This run uses the IHP SG13G2 PDK with a modified .lib file. The gates' delay, capacitance and power values were changed, so the results differ from those of the original IHP SG13G2. The other PDK files (.lef, .gds, wire RC) are unchanged.

[src/rtl/vm_pkg.sv]
// Shared types and defaults for the vending dispense controller.
// The tie-break constants say which requester wins the next simultaneous request.
package vm_pkg;

    localparam int VM_NUM_SLOTS = 8;
    localparam int VM_SEL_W     = 3;
    localparam int VM_CNT_W     = 4;

    localparam logic PRIO_VEND = 1'b0;
    localparam logic PRIO_SVC  = 1'b1;

    typedef enum logic [2:0] {
        IDLE,
        VEND_RUN,
        VEND_DONE,
        VEND_FAIL,
        SVC_UPD
    } vmState_t;

endpackage

[src/rtl/vm_inventory_bank.sv]
// Per-slot stock counters with one decrement port and one saturating add port.
// Also provides a combinational count read mux, the occupancy bitmap and the all-empty flag.
module vm_inventory_bank #(
    parameter int NUM_SLOTS = 8,
    parameter int SEL_W     = 3,
    parameter int CNT_W     = 4,
    parameter int INIT_CNT  = 4
) (
    input  logic                 clk,
    input  logic                 reset,
    input  logic                 dec_en,
    input  logic [SEL_W-1:0]     dec_sel,
    input  logic                 add_en,
    input  logic [SEL_W-1:0]     add_sel,
    input  logic [CNT_W-1:0]     add_qty,
    input  logic [SEL_W-1:0]     rd_sel,
    output logic [CNT_W-1:0]     rd_cnt,
    output logic [NUM_SLOTS-1:0] inventory,
    output logic                 inventory_empty
);

    logic [CNT_W-1:0] r_count  [NUM_SLOTS];
    logic [CNT_W-1:0] w_addVal [NUM_SLOTS];

    // The sum is formed one bit wider so a carry out clamps the slot to full scale.
    always_comb begin
        logic [CNT_W:0] w_sum;
        for (int i = 0; i < NUM_SLOTS; i++) begin
            w_sum       = {1'b0, r_count[i]} + {1'b0, add_qty};
            w_addVal[i] = w_sum[CNT_W] ? {CNT_W{1'b1}} : w_sum[CNT_W-1:0];
        end
    end

    always_ff @(posedge clk or posedge reset) begin
        if (reset) begin
            for (int i = 0; i < NUM_SLOTS; i++) begin
                r_count[i] <= CNT_W'(INIT_CNT);
            end
        end else begin
            for (int i = 0; i < NUM_SLOTS; i++) begin
                if (dec_en && (dec_sel == SEL_W'(i))) begin
                    r_count[i] <= r_count[i] - 1'b1;
                end else if (add_en && (add_sel == SEL_W'(i))) begin
                    r_count[i] <= w_addVal[i];
                end
            end
        end
    end

    always_comb begin
        rd_cnt = '0;
        for (int i = 0; i < NUM_SLOTS; i++) begin
            if (rd_sel == SEL_W'(i)) begin
                rd_cnt = r_count[i];
            end
            inventory[i] = (r_count[i] != '0);
        end
        inventory_empty = ~|inventory;
    end

endmodule

[src/rtl/vm_dispense_ctrl.sv]
// Dispense sequencer: arbitrates customer vends against service restocks,
// runs the motor with a drop timeout and owns the inventory bank.
module vm_dispense_ctrl
    import vm_pkg::*;
#(
    parameter int NUM_SLOTS = VM_NUM_SLOTS,
    parameter int SEL_W     = VM_SEL_W,
    parameter int CNT_W     = VM_CNT_W,
    parameter int INIT_CNT  = 4,
    parameter int TIMEOUT   = 16
) (
    input  logic                 clk,
    input  logic                 reset,
    input  logic                 vend_req,
    input  logic [SEL_W-1:0]     vend_sel,
    output logic                 vend_ack,
    output logic                 vend_done,
    output logic                 vend_fail,
    input  logic                 svc_req,
    input  logic [SEL_W-1:0]     svc_sel,
    input  logic [CNT_W-1:0]     svc_qty,
    output logic                 svc_ack,
    output logic                 motor_en,
    output logic [SEL_W-1:0]     motor_sel,
    input  logic                 drop_sense,
    output logic [NUM_SLOTS-1:0] inventory,
    output logic                 inventory_empty
);

    localparam int TMR_W  = $clog2(TIMEOUT + 1);
    localparam int SEL1_W = SEL_W + 1;

    vmState_t         r_state;
    vmState_t         w_stateNext;
    logic             r_prio;
    logic             r_vendAck;
    logic [SEL_W-1:0] r_motorSel;
    logic [SEL_W-1:0] r_svcSel;
    logic [CNT_W-1:0] r_svcQty;
    logic [TMR_W-1:0] r_timer;
    logic             w_grantVend;
    logic             w_grantSvc;
    logic             w_vendOk;
    logic             w_dec;
    logic             w_add;
    logic [CNT_W-1:0] w_rdCnt;

    vm_inventory_bank #(
        .NUM_SLOTS(NUM_SLOTS),
        .SEL_W    (SEL_W),
        .CNT_W    (CNT_W),
        .INIT_CNT (INIT_CNT)
    ) u_bank (
        .clk            (clk),
        .reset          (reset),
        .dec_en         (w_dec),
        .dec_sel        (r_motorSel),
        .add_en         (w_add),
        .add_sel        (r_svcSel),
        .add_qty        (r_svcQty),
        .rd_sel         (vend_sel),
        .rd_cnt         (w_rdCnt),
        .inventory      (inventory),
        .inventory_empty(inventory_empty)
    );

    assign w_vendOk = ({1'b0, vend_sel} < SEL1_W'(NUM_SLOTS)) && (w_rdCnt != '0);

    // A rejected vend sits in VEND_FAIL for its ack cycle first, so fail is held off while ack is up.
    always_comb begin
        w_stateNext = r_state;
        w_grantVend = 1'b0;
        w_grantSvc  = 1'b0;
        w_dec       = 1'b0;
        w_add       = 1'b0;
        case (r_state)
            IDLE: begin
                if (vend_req && (!svc_req || (r_prio == PRIO_VEND))) begin
                    w_grantVend = 1'b1;
                    w_stateNext = w_vendOk ? VEND_RUN : VEND_FAIL;
                end else if (svc_req) begin
                    w_grantSvc  = 1'b1;
                    w_stateNext = SVC_UPD;
                end
            end
            VEND_RUN: begin
                if (drop_sense) begin
                    w_dec       = 1'b1;
                    w_stateNext = VEND_DONE;
                end else if (r_timer == TMR_W'(TIMEOUT - 1)) begin
                    w_stateNext = VEND_FAIL;
                end
            end
            VEND_DONE: w_stateNext = IDLE;
            VEND_FAIL: begin
                if (!r_vendAck) begin
                    w_stateNext = IDLE;
                end
            end
            SVC_UPD: begin
                w_add       = 1'b1;
                w_stateNext = IDLE;
            end
            default: w_stateNext = IDLE;
        endcase
    end

    always_ff @(posedge clk or posedge reset) begin
        if (reset) begin
            r_state    <= IDLE;
            r_prio     <= PRIO_VEND;
            r_vendAck  <= 1'b0;
            r_motorSel <= '0;
            r_svcSel   <= '0;
            r_svcQty   <= '0;
            r_timer    <= '0;
        end else begin
            r_state   <= w_stateNext;
            r_vendAck <= w_grantVend;
            if (w_grantVend) begin
                r_prio     <= PRIO_SVC;
                r_motorSel <= vend_sel;
                r_timer    <= '0;
            end else if (r_state == VEND_RUN) begin
                r_timer <= r_timer + 1'b1;
            end
            if (w_grantSvc) begin
                r_prio   <= PRIO_VEND;
                r_svcSel <= svc_sel;
                r_svcQty <= svc_qty;
            end
        end
    end

    assign vend_ack  = r_vendAck;
    assign vend_done = (r_state == VEND_DONE);
    assign vend_fail = (r_state == VEND_FAIL) && !r_vendAck;
    assign svc_ack   = (r_state == SVC_UPD);
    assign motor_en  = (r_state == VEND_RUN);
    assign motor_sel = r_motorSel;

endmodule

[config.mk]
export PLATFORM = ihp-sg13g2
export DESIGN_NAME = vm_dispense_ctrl
export DESIGN_NICKNAME = d
export VERILOG_FILES = /design/src/rtl/vm_pkg.sv /design/src/rtl/vm_inventory_bank.sv /design/src/rtl/vm_dispense_ctrl.sv
export SDC_FILE = /design/constraint.sdc
export NUM_CORES = 1
export LEC_CHECK = 0
export ABC_CLOCK_PERIOD_IN_PS = 5000
export BUFFER_PORTS_ARGS = -buffer_cell sg13g2_buf_4
export CAP_MARGIN = 20
export CORE_MARGIN = 35
export CORE_UTILIZATION = 50
export DETAILED_ROUTE_END_ITERATION = 10
export GPL_TIMING_DRIVEN = 0
export HOLD_SLACK_MARGIN = 0.02
export LIB_FILES = /design/modified/sg13g2_stdcell_typ_1p20V_25C.lib
export PLACE_DENSITY = 0.7
export SYNTH_ARGS = -nofsm -noshare
export SYNTH_HDL_FRONTEND = slang
export SYNTH_SLANG_ARGS = --single-unit
[constraint.sdc]
create_clock -name clk -period 5 [get_ports clk]
set_input_delay 0.75 -clock clk [delete_from_list [all_inputs] [get_ports clk]]
set_output_delay 0.75 -clock clk [all_outputs]
set_load 0.005 [all_outputs]
[ihp-sg13g2_excerpts/config.mk]
# Some lines of ihp-sg13g2/config.mk
# A value set with ?= is a default, which the design's own settings replace.
export DONT_USE_CELLS += \
sg13g2_lgcp_1 \
sg13g2_sighold \
sg13g2_slgcp_1 \
sg13g2_dfrbp_2
export IO_PLACER_V ?= Metal2
export IO_PLACER_H ?= Metal3
export MIN_ROUTING_LAYER    ?= Metal2
export MAX_ROUTING_LAYER    ?= Metal5
[ihp-sg13g2_excerpts/tech.lef]
# Some lines of ihp-sg13g2/lef/sg13g2_tech.lef
LAYER Metal1
  TYPE ROUTING ;
  DIRECTION HORIZONTAL ;
  PITCH 0.42 ;
  WIDTH 0.16 ;
END Metal1
LAYER Metal2
  TYPE ROUTING ;
  DIRECTION VERTICAL ;
  PITCH 0.48 ;
  WIDTH 0.20 ;
END Metal2
LAYER Metal3
  TYPE ROUTING ;
  DIRECTION HORIZONTAL ;
  PITCH 0.42 ;
  WIDTH 0.20 ;
END Metal3
LAYER Metal4
  TYPE ROUTING ;
  DIRECTION VERTICAL ;
  PITCH 0.48 ;
  WIDTH 0.20 ;
END Metal4
LAYER Metal5
  TYPE ROUTING ;
  DIRECTION HORIZONTAL ;
  PITCH 0.42 ;
  WIDTH 0.20 ;
END Metal5
# Some lines of ihp-sg13g2/lef/sg13g2_stdcell.lef
SITE CoreSite
  CLASS CORE ;
  SIZE 0.48 BY 3.78 ;
END CoreSite
[ihp-sg13g2_excerpts/setRC.tcl]
# Some lines of ihp-sg13g2/setRC.tcl
# Resistance in kohm and capacitance in pF, per um of wire. Final timing uses extracted values instead.
set_layer_rc -layer Metal2 -resistance 2.53519E-03 -capacitance 1.69121E-04
set_layer_rc -layer Metal3 -resistance 1.54329E-03 -capacitance 1.82832E-04
set_layer_rc -layer Metal4 -resistance 6.31424E-04 -capacitance 1.66454E-04
set_layer_rc -layer Metal5 -resistance 6.84051E-04 -capacitance 8.57431E-05
set_wire_rc -signal -resistance 2.07259E-03 -capacitance 1.73072E-04
set_wire_rc -clock -resistance 2.48603E-03 -capacitance 1.44812E-04
[ihp-sg13g2_excerpts/modified/cells.lib]
/* Modified .lib (not the original IHP SG13G2 values) */
/* An excerpt, not the whole library; the values are the modified ones that the flow read. It holds,
   for a selection of cell families, the type with the most instances after synthesis (run 1). It
   also covers part of the worst setup path after layout (run 1). Some of that path's arcs have
   their delay table, with only the index points near the path's slews and loads. The other tables
   are samples, cut to their first index points. Other cells, attributes and tables are omitted. */
/* /design/modified/sg13g2_stdcell_typ_1p20V_25C.lib (modified) */
library (sg13g2_stdcell_typ_1p20V_25C) {
  delay_model : table_lookup;
  capacitive_load_unit (1,pf);
  leakage_power_unit : "1pW";
  time_unit : "1ns";
  voltage_unit : "1V";
  nom_voltage : 1.2;
  power_lut_template (POWER_7x7ds1) {
    variable_1 : input_transition_time;
    variable_2 : total_output_net_capacitance;
  }
  lu_table_template (TIMING_DELAY_7x7ds1) {
    variable_1 : input_net_transition;
    variable_2 : total_output_net_capacitance;
  }
  power_lut_template (passive_POWER_7x1ds1) {
    variable_1 : input_transition_time;
  }
  cell (sg13g2_a21oi_1) {
    area : 9.072;
    cell_leakage_power : 151.11;
    pin (Y) {
      direction : "output";
      function : "!((A1*A2)+B1)";
      timing () {
        related_pin : "A1";
        timing_sense : negative_unate;
        timing_type : combinational;
        cell_rise (TIMING_DELAY_7x7ds1) {
          index_1 ("0.0186, 0.0966");
          index_2 ("0.001, 0.0234, 0.039");
          values ( \
            "0.0670816, 0.255545, 0.384292", \
            "0.103886, 0.301962, 0.431315" \
          );
        }
      }
    }
    pin (A1) {
      direction : "input";
      capacitance : 0.00379754;
    }
    pin (A2) {
      direction : "input";
      capacitance : 0.00384236;
    }
    pin (B1) {
      direction : "input";
      capacitance : 0.00362665;
    }
  }
  cell (sg13g2_and2_1) {
    area : 9.072;
    cell_leakage_power : 282.101;
    pin (X) {
      direction : "output";
      function : "(A*B)";
      timing () {
        related_pin : "A";
        timing_sense : positive_unate;
        timing_type : combinational;
        cell_rise (TIMING_DELAY_7x7ds1) {
          index_1 ("0.0186, 0.0966, 0.174");
          index_2 ("0.001, 0.0234");
          values ( \
            "0.0576788, 0.117521", \
            "0.0856839, 0.146373", \
            "0.104062, 0.16547" \
          );
        }
      }
    }
    pin (A) {
      direction : "input";
      capacitance : 0.00350873;
    }
    pin (B) {
      direction : "input";
      capacitance : 0.00349985;
    }
  }
  cell (sg13g2_buf_1) {
    area : 7.2576;
    cell_leakage_power : 196.364;
    pin (X) {
      direction : "output";
      function : "A";
    }
    pin (A) {
      direction : "input";
      capacitance : 0.00341772;
    }
  }
  cell (sg13g2_buf_4) {
    area : 14.5152;
    pin (X) {
      direction : "output";
      function : "A";
      timing () {
        related_pin : "A";
        timing_sense : positive_unate;
        timing_type : combinational;
        cell_rise (TIMING_DELAY_7x7ds1) {
          index_1 ("0.174, 0.3294, 0.6408");
          index_2 ("0.001, 0.0936, 0.156");
          values ( \
            "0.14491, 0.225761, 0.270257", \
            "0.189736, 0.27606, 0.31943", \
            "0.255406, 0.350489, 0.39492" \
          );
        }
      }
    }
    pin (A) {
      direction : "input";
      capacitance : 0.00559025;
    }
  }
  cell (sg13g2_dfrbpq_1) {
    area : 48.9888;
    cell_leakage_power : 689.197;
    pin (Q) {
      direction : "output";
      function : "IQ";
      timing () {
        related_pin : "CLK";
        timing_sense : non_unate;
        timing_type : rising_edge;
        cell_rise (TIMING_DELAY_7x7ds1) {
          index_1 ("0.0186, 0.0966");
          index_2 ("0.001, 0.0234, 0.039, 0.0648");
          values ( \
            "0.182885, 0.259221, 0.3099, 0.393988", \
            "0.226843, 0.303851, 0.354667, 0.438336" \
          );
        }
      }
    }
    pin (CLK) {
      direction : "input";
      capacitance : 0.00384986;
      internal_power () {
        rise_power (passive_POWER_7x1ds1) {
          index_1 ("0.0186, 0.0966");
          values ( \
            "0.0145818, 0.0140719" \
          );
        }
      }
    }
    pin (D) {
      direction : "input";
      capacitance : 0.00197327;
    }
    pin (RESET_B) {
      direction : "input";
      capacitance : 0.00707046;
    }
    ff (IQ,IQN) {
      clear : "RESET_B'";
      clocked_on : "CLK";
      next_state : "D";
    }
  }
  cell (sg13g2_inv_1) {
    area : 5.4432;
    cell_leakage_power : 109.626;
    pin (Y) {
      direction : "output";
      function : "!(A)";
      timing () {
        related_pin : "A";
        timing_sense : negative_unate;
        timing_type : combinational;
        cell_fall (TIMING_DELAY_7x7ds1) {
          index_1 ("0.174, 0.3294");
          index_2 ("0.001, 0.0234, 0.039");
          values ( \
            "0.0620004, 0.186831, 0.241292", \
            "0.0786808, 0.249493, 0.319748" \
          );
        }
      }
    }
    pin (A) {
      direction : "input";
      capacitance : 0.00306817;
    }
  }
  cell (sg13g2_mux2_1) {
    area : 18.144;
    cell_leakage_power : 339.948;
    pin (X) {
      direction : "output";
      function : "(!S*A0)+(S*A1)";
      timing () {
        related_pin : "A0";
        timing_sense : positive_unate;
        timing_type : combinational;
        cell_rise (TIMING_DELAY_7x7ds1) {
          index_1 ("0.0186, 0.0966");
          index_2 ("0.001, 0.0234, 0.039");
          values ( \
            "0.0979808, 0.185564, 0.240616", \
            "0.142025, 0.230021, 0.285192" \
          );
        }
      }
    }
    pin (A0) {
      direction : "input";
      capacitance : 0.00367033;
    }
    pin (A1) {
      direction : "input";
      capacitance : 0.00380769;
    }
    pin (S) {
      direction : "input";
      capacitance : 0.00666641;
    }
  }
  cell (sg13g2_nand2_1) {
    area : 7.2576;
    cell_leakage_power : 160.054;
    pin (Y) {
      direction : "output";
      function : "!(A*B)";
      internal_power () {
        related_pin : "B";
        rise_power (POWER_7x7ds1) {
          index_1 ("0.0186, 0.0966, 0.174");
          index_2 ("0.001, 0.0234");
          values ( \
            "0.00149616, 0.00160932", \
            "0.00137915, 0.00150491", \
            "0.00146838, 0.00145761" \
          );
        }
      }
    }
    pin (A) {
      direction : "input";
      capacitance : 0.00320338;
    }
    pin (B) {
      direction : "input";
      capacitance : 0.00330571;
    }
  }
  cell (sg13g2_nand2b_1) {
    area : 9.072;
    pin (Y) {
      direction : "output";
      function : "!(!A_N*B)";
      timing () {
        related_pin : "B";
        timing_sense : negative_unate;
        timing_type : combinational;
        cell_fall (TIMING_DELAY_7x7ds1) {
          index_1 ("0.0186, 0.0966, 0.174, 0.3294");
          index_2 ("0.001, 0.0234");
          values ( \
            "0.0299058, 0.10468", \
            "0.0483236, 0.132693", \
            "0.0595865, 0.157076", \
            "0.0742659, 0.197318" \
          );
        }
      }
    }
    pin (A_N) {
      direction : "input";
      capacitance : 0.00248882;
    }
    pin (B) {
      direction : "input";
      capacitance : 0.00335816;
    }
  }
  cell (sg13g2_nor2_1) {
    area : 7.2576;
    cell_leakage_power : 80.4358;
    pin (Y) {
      direction : "output";
      function : "!(A+B)";
      internal_power () {
        related_pin : "B";
        rise_power (POWER_7x7ds1) {
          index_1 ("0.0186, 0.0966, 0.174");
          index_2 ("0.001, 0.0234");
          values ( \
            "0.00302731, 0.00359354", \
            "0.00291426, 0.00325026", \
            "0.00312309, 0.00322028" \
          );
        }
      }
    }
    pin (A) {
      direction : "input";
      capacitance : 0.00398329;
    }
    pin (B) {
      direction : "input";
      capacitance : 0.00382397;
    }
  }
  cell (sg13g2_nor3_1) {
    area : 9.072;
    pin (Y) {
      direction : "output";
      function : "!(A+B+C)";
      timing () {
        related_pin : "C";
        timing_sense : negative_unate;
        timing_type : combinational;
        cell_rise (TIMING_DELAY_7x7ds1) {
          index_1 ("0.0186, 0.0966, 0.174");
          index_2 ("0.001, 0.0234");
          values ( \
            "0.0632155, 0.294288", \
            "0.0919172, 0.328118", \
            "0.110857, 0.362994" \
          );
        }
      }
    }
    pin (A) {
      direction : "input";
      capacitance : 0.00394438;
    }
    pin (B) {
      direction : "input";
      capacitance : 0.00395916;
    }
    pin (C) {
      direction : "input";
      capacitance : 0.00379738;
    }
  }
  cell (sg13g2_nor4_1) {
    area : 10.8864;
    pin (Y) {
      direction : "output";
      function : "!(A+B+C+D)";
      timing () {
        related_pin : "D";
        timing_sense : negative_unate;
        timing_type : combinational;
        cell_rise (TIMING_DELAY_7x7ds1) {
          index_1 ("0.0186, 0.0966, 0.174");
          index_2 ("0.001, 0.0234");
          values ( \
            "0.0819748, 0.391787", \
            "0.110101, 0.421084", \
            "0.131948, 0.452251" \
          );
        }
      }
    }
    pin (A) {
      direction : "input";
      capacitance : 0.00391264;
    }
    pin (B) {
      direction : "input";
      capacitance : 0.00393393;
    }
    pin (C) {
      direction : "input";
      capacitance : 0.00389375;
    }
    pin (D) {
      direction : "input";
      capacitance : 0.00371069;
    }
  }
  cell (sg13g2_o21ai_1) {
    area : 9.072;
    cell_leakage_power : 214.022;
    pin (Y) {
      direction : "output";
      function : "!((A1+A2)*B1)";
      timing () {
        related_pin : "A1";
        timing_sense : negative_unate;
        timing_type : combinational;
        cell_rise (TIMING_DELAY_7x7ds1) {
          index_1 ("0.0186, 0.0966, 0.174");
          index_2 ("0.001, 0.0234, 0.039");
          values ( \
            "0.0775361, 0.259407, 0.383941", \
            "0.110604, 0.296997, 0.42186", \
            "0.132105, 0.329167, 0.454487" \
          );
        }
      }
    }
    pin (A1) {
      direction : "input";
      capacitance : 0.00404586;
    }
    pin (A2) {
      direction : "input";
      capacitance : 0.00400872;
    }
    pin (B1) {
      direction : "input";
      capacitance : 0.00385156;
    }
  }
  cell (sg13g2_or2_1) {
    area : 9.072;
    cell_leakage_power : 144.768;
    pin (X) {
      direction : "output";
      function : "(A+B)";
    }
    pin (A) {
      direction : "input";
      capacitance : 0.00286375;
    }
    pin (B) {
      direction : "input";
      capacitance : 0.00266466;
    }
  }
  cell (sg13g2_or4_1) {
    area : 14.5152;
    pin (X) {
      direction : "output";
      function : "(A+B+C+D)";
      timing () {
        related_pin : "A";
        timing_sense : positive_unate;
        timing_type : combinational;
        cell_fall (TIMING_DELAY_7x7ds1) {
          index_1 ("0.0966, 0.174");
          index_2 ("0.001, 0.0234, 0.039");
          values ( \
            "0.297514, 0.419238, 0.477733", \
            "0.323959, 0.446559, 0.504561" \
          );
        }
      }
    }
    pin (A) {
      direction : "input";
      capacitance : 0.00300191;
    }
    pin (B) {
      direction : "input";
      capacitance : 0.00289669;
    }
    pin (C) {
      direction : "input";
      capacitance : 0.00285869;
    }
    pin (D) {
      direction : "input";
      capacitance : 0.00276346;
    }
  }
  cell (sg13g2_xnor2_1) {
    area : 14.5152;
    cell_leakage_power : 218.139;
    pin (Y) {
      direction : "output";
      function : "!(A^B)";
      timing () {
        related_pin : "A";
        timing_sense : non_unate;
        timing_type : combinational;
        cell_rise (TIMING_DELAY_7x7ds1) {
          index_1 ("0.0186, 0.0966, 0.174");
          index_2 ("0.001, 0.0234, 0.039");
          values ( \
            "0.0745227, 0.255389, 0.378595", \
            "0.112255, 0.299459, 0.423164", \
            "0.135695, 0.337523, 0.462297" \
          );
        }
      }
    }
    pin (A) {
      direction : "input";
      capacitance : 0.00758942;
    }
    pin (B) {
      direction : "input";
      capacitance : 0.00686922;
    }
  }
}
# results with the modified .lib
Cells and area after synthesis (run 1), for the excerpt's cell types
Instances and area: nor2_1 (number 60, total area 435.5 um^2); nand2_1 (number 59, total area 428.2 um^2); dfrbpq_1 (number 52, total area 2547.4 um^2); o21ai_1 (number 40, total area 362.9 um^2); a21oi_1 (number 35, total area 317.5 um^2); xnor2_1 (number 27, total area 391.9 um^2); nor3_1 (number 25, total area 226.8 um^2); nand2b_1 (number 20, total area 181.4 um^2); inv_1 (number 20, total area 108.9 um^2); buf_1 (number 12, total area 87.1 um^2); mux2_1 (number 9, total area 163.3 um^2); or2_1 (number 9, total area 81.6 um^2); and2_1 (number 6, total area 54.4 um^2); or4_1 (number 4, total area 58.1 um^2); nor4_1 (number 4, total area 43.5 um^2); other types (16) (number 98, total area 1211.6 um^2); total (number 480, total area 6700.1 um^2).

Slew, load and delay along the final worst setup path (run 1)
Extracted parasitics: loads include the wires, and delays are computed at the effective capacitance, not at the whole load.

Path type: reg2out. Launch clock arrival: 0.2718 ns.

Arc by arc: dfrbpq_1 (timing arc CLK -> Q, transitions rise -> rise, wire delay to the input 0.0000 ns, slew at the input 0.0657 ns, fanout 6, load capacitance 0.0340 pF, arc delay 0.3204 ns, arrival at the output 0.5922 ns); nand2b_1 (timing arc B -> Y, transitions rise -> fall, wire delay to the input 0.0004 ns, slew at the input 0.1675 ns, fanout 3, load capacitance 0.0163 pF, arc delay 0.1244 ns, arrival at the output 0.7170 ns); nor3_1 (timing arc C -> Y, transitions fall -> rise, wire delay to the input 0.0002 ns, slew at the input 0.0955 ns, fanout 2, load capacitance 0.0181 pF, arc delay 0.2712 ns, arrival at the output 0.9884 ns); inv_1 (timing arc A -> Y, transitions rise -> fall, wire delay to the input 0.0004 ns, slew at the input 0.3004 ns, fanout 2, load capacitance 0.0107 pF, arc delay 0.1456 ns, arrival at the output 1.1344 ns); or4_1 (timing arc A -> X, transitions fall -> fall, wire delay to the input 0.0001 ns, slew at the input 0.1085 ns, fanout 1, load capacitance 0.0051 pF, arc delay 0.3240 ns, arrival at the output 1.4584 ns); nor4_1 (timing arc D -> Y, transitions fall -> rise, wire delay to the input 0.0000 ns, slew at the input 0.0696 ns, fanout 1, load capacitance 0.0070 pF, arc delay 0.1836 ns, arrival at the output 1.6420 ns); buf_4 (timing arc A -> X, transitions rise -> rise, wire delay to the input 0.0001 ns, slew at the input 0.2085 ns, fanout 1, load capacitance 0.0097 pF, arc delay 0.1625 ns, arrival at the output 1.8046 ns).

Arrival time: 1.8048 ns. Data required time: 4.2500 ns. Slack: 2.4452 ns.

# results with the modified .lib
==> results.py, run 1 <==
metrics = {
    "run_status": {
        "outcome": "completed",
    },
    "critical_path": {
        "critical_path.endpoint_type": "output port",
        "crit_end": "inventory_empty",
        "r2r_end": "u_bank.r_count[30]",
        "r2r-start": "r_svcQty[1]",
        "r2r_cells": 11,
        "cp_max_fo": 6,
        "ff2ff_setup_slack_ns": 2.84,
        "required_ns": 4.25,
        "critPathKind": "flop to output port",
        "cp.arrival_ns": 1.80,
        "setup.worst_path.start_class": "flop",
        "crit_path_start": "u_bank.r_count[22]",
    },
    "finish": {
        "multiInputGateArea_um2": 3870,
        "postLayoutCoreUtil_pct": 58.8,
        "drive_gt1_share_pct": 10.5,
        "diodes": 0,
        "syn_to_final_growth_pct": 11.3,
        "nFillCells": 716,
        "nets": 556,
        "seq_area_um2": 2550,
    },
    "synth": {
        "synth.area.top_cells": "dfrbpq_1, nor2_1, nand2_1",
        "synth_top_area_share_pct": 38.0,
        "synth_warnings": 1,
        "synth_xor_xnor_area_share_pct": 8.88,
        "ys_seq_area_share_pct": 38.0,
        "netlist_area_um2": 6700,
        "synth_comb_area_leader": "simple AND/OR/NAND/NOR gates",
        "synthSimpleGateAreaFrac_pct": 30.5,
        "synth.area.mux_share_pct": 3.01,
        "synth_ff_type": "dfrbpq_1",
        "syn_inst": 480,
        "synth_compound_area_share_pct": 15.3,
        "synth_cell_types": 31,
        "yosysMostFrequentCell": "nor2_1",
        "ys_top_cells_by_count": "nor2_1, nand2_1, dfrbpq_1",
        "ys_ff_latch": 52,
        "synth.largest_area_cell": "dfrbpq_1",
        "postSynthAreaPerCell_um2": 14.0,
        "syn_nets": 495,
    },
    "timing": {
        "setup_viol": 0,
        "finalClockSkew_ns": 0.00890,
        "hold_slack_ns": 0.425,
        "min_period_over_period_pct": 51.1,
        "rsz0062_at_grt": "false",
        "tightest_slew_ns": 0.529,
        "slew_headroom_pct": 78.9,
        "fmax_mhz": 391,
        "slew_violations": 0,
        "finalCriticalPeriod_ns": 2.55,
        "hold_viol": 0,
        "setup_tns_ns": 0,
        "drv_fanout": 0,
    },
    "floorplan": {
        "coreArea_um2": 12700,
        "dieArea_um2": 34500,
        "die_y_um": 186,
        "taps": 0,
        "die_w_um": 186,
        "start_util_pct": 52.8,
        "row_count": 29,
        "pin_count": 32,
    },
    "cts": {
        "cts_buffer_depth": 2,
        "clock_latency_ns": 0.27,
        "clk_pin_slew_ns": 0.07,
        "cts_resized": 0,
        "cts_setup_buffers": 0,
        "ctsHtreeMaxLevel": 3,
        "cts_tree": "done",
        "root_buffer": "buf_4",
        "cts_made_buffers": 9,
        "cts.sinks": 52,
        "holdBufCountCts": 0,
    },
    "job": {
        "cap_viol_max_count": 0,
    },
    "power": {
        "vdd_ir_drop_max_mv": 4.79,
        "pwr-share-clk_pct": 8.5,
        "internal-power_mw": 1.55,
        "powerDensity_nw_per_um2": 324,
        "pwr-share-comb_pct": 41.3,
        "p_switching_mw": 0.863,
        "seq_power_share_pct": 50.2,
        "power.share.switching_pct": 35.7,
        "report.power.total_mw": 2.42,
        "p_leak_nw": 458,
    },
    "route": {
        "dr.pass1.iters": 5,
        "metal4_length_um": 851,
        "num_vias": 3577,
        "dr_wl_metal3_mm": 7.07,
        "via_per_inst": 6.59,
        "drt_iter0_drc": 262,
        "wirelength_metal2_mm": 7.08,
        "drcViolationCount": 0,
        "drt-wirelength-per-cell_um": 27.6,
        "ant_nets": 0,
        "wl_mm": 15.0,
    },
    "global_routing": {
        "grt_overflow": 0,
        "grt_max_degree": 9,
        "grt_pass1_wl_mm": 23.2,
        "track_usage_pct": 5.89,
        "antenna_found_initial": 0,
        "grt_pass1_vias": 3582,
    },
    "min_path": {
        "hold_class": "flop to flop",
        "min_path_cells": 2,
    },
    "placement": {
        "gp_congestion": 0.515,
        "io_buffer_count": 31,
        "dpl.hpwl_mm": 11.7,
    },
}
==> how the worst min path moves through the flow <==
stage	endpoint	start	slack, ns
after global placement	u_bank.r_count[19]	u_bank.r_count[19]	0.40
final	u_bank.r_count[19]	u_bank.r_count[19]	0.43
after floorplan	u_bank.r_count[11]	u_bank.r_count[11]	0.37
after CTS	u_bank.r_count[19]	u_bank.r_count[19]	0.43
after global routing	u_bank.r_count[19]	u_bank.r_count[19]	0.45
after detailed placement	u_bank.r_count[19]	u_bank.r_count[19]	0.40
==> power by group through the flow <==
stage | Sequential, mW | Clock (mW) | Combinational [mW]
2_1_floorplan | 1.18 | 0 | 0.753
3_3_place_gp | 1.22 | 0 | 0.938
3_5_place_dp | 1.23 | 0 | 0.988
4_1_cts | 1.21 | 0.209 | 0.994
5_1_grt | 1.23 | 0.223 | 1.09
6_report | 1.21 | 0.205 | 0.998
==> placed cells by master (no fill, tap or decap), drive strengths merged, types with 7 or more instances in the layout <==
| cell | n |
|---|---|
| nand2 | 59 |
| dfrbpq | 52 |
| nand4 | 7 |
| nor3 | 28 |
| a21oi | 35 |
| nor2 | 60 |
| o21ai | 40 |
| nand2b | 20 |
| or2 | 9 |
| inv | 21 |
| mux2 | 9 |
| a21o | 8 |
| nor2b | 12 |
| xor2 | 14 |
| xnor2 | 27 |
| nand3 | 9 |
| a221oi | 8 |
| buf | 82 |
| a22oi | 12 |
==> worst max-delay path, cell delays in order (launching register included) <==
cell,delay (ns)
dfrbpq_1,0.32
nand2b_1,0.12
nor3_1,0.27
inv_1,0.15
or4_1,0.32
nor4_1,0.18
buf_4,0.16
==> final cells by class <==
type                            count  share of cell area [%]
Clock buffer                       13                    2.24
Inverter                           21                    1.56
Sequential cell                    52                    34.2
Buffer                             19                    2.21
Timing Repair Buffer               50                    7.89
Multi-Input combinational cell    388                    51.9
==> through the flow <==
stage                     worst slack, ns  instances  cell area, um2
final                                2.45        543            7460
after global routing                 2.32        543            7460
after CTS                            2.43        543            7460
after detailed placement             2.75        530            7290
after global placement               1.88        511            7150
after floorplan                      2.42        480            6700
==> flip-flops by register name, indices dropped and copies added, names as in the netlist <==
name and count:
motor_sel 3, r_svcQty 4, r_svcSel 3, u_bank.r_count 32
r_prio 1, vend_ack 1, r_state 3, r_timer 5
==> cells by family (layout without fill, tap and decap cells) <==
family,Yosys count,count (layout)
DFF,52,52
muxes,10,10
buffers and inverters,40,103
xor gates and xnor gates,41,41
AOI/OAI and AO/OA,103,103
and+or+nand+nor,234,234
==> per-layer routing <==
layer | track usage, % | part of all wire [%] | vias up
Metal3 | 9.96 | 47 | 119
Metal4 | 0.179 | 5.7 | 0
Metal2 | 13.8 | 47 | 1638
Metal5 | 0 | 0 | -
Metal1 | - | - | 1820
Power figures use the tool's default switching activity.
==> run 2, diff against run 1 <==
- ABC_CLOCK_PERIOD_IN_PS: 5000 -> 2240
- PLACE_DENSITY: 0.7 -> 0.73
- clock period: 5 -> 2.24 ns (I/O delays scaled with it)
# results with the modified .lib
==> results.py, run 2 (same netlist as run 1, synthesis figures left out) <==
metrics = {
    "cts": {
        "ctsHtreeMaxLevel": 3,
        "clk_pin_slew_ns": 0.06,
        "cts.sinks": 52,
        "cts_made_buffers": 9,
        "cts_buffer_depth": 2,
        "holdBufCountCts": 0,
        "cts_setup_buffers": 0,
        "root_buffer": "buf_4",
        "cts_tree": "done",
        "clock_latency_ns": 0.27,
    },
    "floorplan": {
        "coreArea_um2": 12700,
        "pin_count": 32,
        "dieArea_um2": 34500,
        "die_w_um": 186,
        "taps": 0,
        "start_util_pct": 52.8,
        "die_y_um": 186,
        "row_count": 29,
    },
    "route": {
        "drt_iter0_drc": 212,
        "drcViolationCount": 0,
        "drt-wirelength-per-cell_um": 28.0,
        "wl_mm": 15.2,
        "ant_nets": 0,
        "num_vias": 3634,
        "via_per_inst": 6.69,
        "dr.pass1.iters": 4,
    },
    "finish": {
        "stdcell_area_um2": 7490,
        "fin_cells": 543,
        "final_cell_mix": "nor2_1, nand2_1, dfrbpq_1",
        "reg_top3": "u_bank.r_count x32, r_timer x5, r_svcQty x4",
        "postLayoutCoreUtil_pct": 59.0,
        "syn_to_final_growth_pct": 11.8,
        "largest_register_ffs": 32,
        "top_register": "u_bank.r_count",
        "diodes": 0,
        "drive_gt1_share_pct": 11.4,
        "mostFrequentLayoutCell": "nor2_1",
        "nets": 556,
    },
    "power": {
        "p_leak_nw": 450,
        "powerDensity_nw_per_um2": 720,
        "report.power.total_mw": 5.39,
        "vdd_ir_drop_max_mv": 10.3,
    },
    "timing": {
        "setup_viol": 0,
        "drv_fanout": 0,
        "tightest_slew_ns": 0.595,
        "finalCriticalPeriod_ns": 2.08,
        "slew_violations": 0,
        "fmax_mhz": 480,
        "rsz0062_at_grt": "false",
        "min_period_over_period_pct": 92.9,
        "slew_headroom_pct": 76.3,
        "finalClockSkew_ns": 0.00483,
        "hold_viol": 0,
    },
    "job": {
        "cap_viol_max_count": 0,
    },
    "placement": {
        "io_buffer_count": 31,
        "numPlacedInstances": 530,
        "gp_congestion": 0.507,
        "dpl.hpwl_mm": 12.0,
        "dpl-instance-area_um2": 7290,
    },
    "min_path": {
        "min_path_cells": 3,
        "hold_class": "primary input to flop",
        "worst_hold_startpoint": "svc_sel[1]",
        "whs_endpoint": "r_svcSel[1]",
    },
    "critical_path": {
        "ff2ff_setup_slack_ns": 0.16,
        "r2r_cells": 10,
        "cp.arrival_ns": 2.22,
        "setup.worst_path.start_class": "flop",
        "critPathKind": "flop to flop",
        "cp_max_fo": 8,
        "r2r_end": "u_bank.r_count[16]",
        "critical_path.endpoint_type": "flop",
        "required_ns": 2.37,
        "r2r-start": "r_svcQty[1]",
    },
    "global_routing": {
        "grt_pass1_wl_mm": 23.6,
        "grt_max_degree": 9,
        "grt_pass1_vias": 3456,
        "grt_overflow": 0,
        "antenna_found_initial": 0,
        "track_usage_pct": 6.00,
    },
    "run_status": {
        "outcome": "completed",
    },
}
## run 2: cell types whose count changed in the layout (fill, tap and decap cells not counted)
cell and change:
nor3_1 -1, nor4_1 -2, buf_1 -1, nor3_2 +1, buf_2 +1, nor4_2 +2
inv_1 -1, inv_2 +1
## run 2: worst max path at each step
stage	startpoint	to	slack (ns)
finish	r_svcQty[1]	u_bank.r_count[16]	0.16
detailed placement	r_svcQty[1]	u_bank.r_count[30]	0.04
global placement	reset	u_bank.r_count[30]	-0.52
CTS	u_bank.r_count[13]	inventory_empty	0.01
global route	u_bank.r_count[13]	inventory_empty	0.01
floorplan	reset	motor_sel[0]	0.08
## run 2: metal layers
| metal | part of all wire (%) | wire length, um | GRT usage (%) |
|---|---|---|---|
| Metal2 | 50 | 7660 | 15.1 |
| Metal5 | 0.013 | 2 | 0 |
| Metal4 | 5.0 | 762 | 0.0641 |
| Metal3 | 45 | 6780 | 9.40 |
## run 2: what timing repair did
action	CTS	global route
setup endpoints to repair	1	10
resized for setup	1	4
endpoints found under the hold margin	0	0
## run 2: final cells by class
type,count,area [um2]
inverters,21,118
multi-input cells,388,3900
plain buffers,19,165
fillers,739,5190
clock buffers,13,167
repair buffers,50,590
flip-flops and latches,52,2550
## run 2: per-stage QoR
stage	hold slack, ns	setup WS (ns)	TNS [ns]
finish	0.229	0.158	0
floorplan	0.369	0.0750	0
CTS	0.213	0.0120	0
detailed placement	0.411	0.0430	0
global placement	0.394	-0.520	-26.09
global route	0.202	0.00974	0
## run 2: report_power, final
group | switching [mW] | total (mW) | internal (mW)
registers | 0.377 | 2.70 | 2.33
logic | 1.28 | 2.25 | 0.966
clock network | 0.265 | 0.443 | 0.177
## run 2: critical path, stage by stage (launching register included)
cell	delay, ns
dfrbpq_1	0.25
buf_8	0.11
buf_2	0.11
buf_1	0.27
buf_2	0.21
buf_2	0.22
nor2_1	0.11
o21ai_1	0.13
nand2_1	0.09
o21ai_1	0.22
a21o_1	0.22
==> run 3, diff against run 2 <==
- GPL_TIMING_DRIVEN: 0 -> 1
# results with the modified .lib
==> results.py, run 3 (same netlist as run 1, synthesis figures left out) <==
metrics = {
    "global_routing": {
        "antenna_found_initial": 0,
        "grt_pass1_wl_mm": 21.8,
        "grt_max_degree": 9,
        "grt_pass1_vias": 3426,
        "track_usage_pct": 5.42,
        "grt_overflow": 0,
    },
    "power": {
        "p_leak_nw": 463,
        "report.power.total_mw": 5.28,
        "seq_power_share_pct": 52.3,
        "p_switching_mw": 1.85,
        "pwr-share-comb_pct": 39.2,
        "vdd_ir_drop_max_mv": 6.11,
        "powerDensity_nw_per_um2": 714,
        "power.share.switching_pct": 35.1,
        "pwr-share-clk_pct": 8.4,
        "internal-power_mw": 3.43,
    },
    "floorplan": {
        "dieArea_um2": 34500,
        "row_count": 29,
        "pin_count": 32,
        "coreArea_um2": 12700,
        "taps": 0,
        "start_util_pct": 52.8,
        "die_y_um": 186,
        "die_w_um": 186,
    },
    "min_path": {
        "worst_hold_startpoint": "svc_qty[2]",
        "min_path_cells": 3,
        "hold_class": "primary input to flop",
        "whs_endpoint": "r_svcQty[2]",
    },
    "critical_path": {
        "r2r_end": "u_bank.r_count[30]",
        "cp_max_fo": 5,
        "critPathKind": "flop to output port",
        "critical_path.endpoint_type": "output port",
        "crit_chain": "nor2_1 -> nand2_1 -> or2_1 -> or4_1 -> nor4_1 -> buf_4",
        "cp.arrival_ns": 1.74,
        "r2r-start": "r_state[1]",
        "setup.worst_path.start_class": "flop",
        "ff2ff_setup_slack_ns": 0.34,
        "critPathSlowestCell": "or4_1",
        "cp_slowest_stage_delay_ns": 0.32,
        "r2r_cells": 6,
        "required_ns": 1.90,
    },
    "cts": {
        "ctsHtreeMaxLevel": 3,
        "clk_pin_slew_ns": 0.06,
        "cts_setup_buffers": 0,
        "cts_tree": "done",
        "cts_made_buffers": 9,
        "clock_latency_ns": 0.27,
        "cts.sinks": 52,
        "cts_buffer_depth": 2,
        "root_buffer": "buf_4",
    },
    "timing": {
        "setup_tns_ns": 0,
        "slew_headroom_pct": 82.6,
        "finalCriticalPeriod_ns": 2.08,
        "finalClockSkew_ns": 0.0137,
        "slew_violations": 0,
        "hold_viol": 0,
        "drv_fanout": 0,
        "min_period_over_period_pct": 92.7,
        "fmax_mhz": 482,
        "setup_viol": 0,
        "tightest_slew_ns": 0.436,
        "rsz0062_at_grt": "false",
    },
    "run_status": {
        "outcome": "completed",
    },
    "finish": {
        "mostFrequentLayoutCell": "nor2_1",
        "top_register": "u_bank.r_count",
        "final_cell_mix": "nor2_1, nand2_1, dfrbpq_1",
        "nets": 548,
        "nFillCells": 716,
        "largest_register_ffs": 32,
        "fin_cells": 535,
        "reg_top3": "u_bank.r_count x32, r_timer x5, r_svcQty x4",
        "diodes": 0,
        "drive_gt1_share_pct": 10.3,
        "syn_to_final_growth_pct": 10.2,
    },
    "route": {
        "dr.pass1.iters": 4,
        "drt-wirelength-per-cell_um": 26.1,
        "ant_nets": 0,
        "via_per_inst": 6.69,
        "num_vias": 3579,
        "drcViolationCount": 0,
        "wl_mm": 14.0,
        "drt_iter0_drc": 219,
        "dr_wl_metal3_mm": 6.22,
        "metal4_length_um": 693,
        "wirelength_metal2_mm": 7.04,
    },
    "placement": {
        "io_buffer_count": 31,
        "numPlacedInstances": 522,
        "dpl.hpwl_mm": 11.0,
        "gp_congestion": 0.509,
    },
    "job": {
        "cap_viol_max_count": 0,
    },
}
-- run 3: cell count changes in the layout (fill, tap and decap cells not counted), sizes merged --
cell,change
buf,-8
-- run 3: worst max path at each step --
stage                       startpoint                 end  slack [ns]
global route         u_bank.r_count[0]     inventory_empty        0.05
floorplan                        reset        motor_sel[0]        0.08
global placement            r_state[2]  u_bank.r_count[30]        0.42
detailed placement          r_state[2]  u_bank.r_count[30]        0.38
CTS                 u_bank.r_count[12]     inventory_empty        0.08
finish               u_bank.r_count[1]     inventory_empty        0.16
-- run 3: worst max-delay path: cells and delay by family, from the launching register on --
kind | cells | cell delay (ns)
simple gates | 5 | 1.03
flops | 1 | 0.29
buf+inv | 1 | 0.16
-- run 3: final cells by class --
class | count | area [um2] | area share (%)
Multi-Input combinational cell | 388 | 3880 | 52.6
Timing Repair Buffer | 61 | 671 | 9.09
Inverter | 21 | 118 | 1.60
Clock buffer | 13 | 167 | 2.26
Sequential cell | 52 | 2550 | 34.5
-- run 3: routing by layer --
metal   GRT usage, %  vias up  part of all wire (%)
Metal5             0        -                  0.21
Metal4        0.0897        2                   5.0
Metal3          8.76      114                    44
Metal2          13.3     1664                    50
Metal1             -     1799                     -
-- run 3: stage by stage --
stage / hold WS, ns / area (um2) / setup WS (ns) / util (%)
after global routing: 0.229 / 7390 / 0.0541 / 58.2
final: 0.242 / 7390 / 0.164 / 58.2
after CTS: 0.231 / 7370 / 0.0770 / 58.1
after global placement: 0.403 / 7210 / 0.423 / 56.8
after floorplan: 0.369 / 6700 / 0.0750 / -
after detailed placement: 0.404 / 7210 / 0.376 / 56.8
-- run 3: what timing repair did --
action,4_1_cts,5_1_grt
endpoints found under the setup margin,0,1
gates resized for setup,0,3
hold buffers,0,0
-- run 3: power by group through the flow --
stage	Sequential, mW	Clock, mW	Combinational (mW)
2_1_floorplan	2.63	0	1.68
3_3_place_gp	2.76	0	1.99
3_5_place_dp	2.78	0	2.04
4_1_cts	2.75	0.455	2.05
5_1_grt	2.80	0.484	2.27
6_report	2.76	0.445	2.07
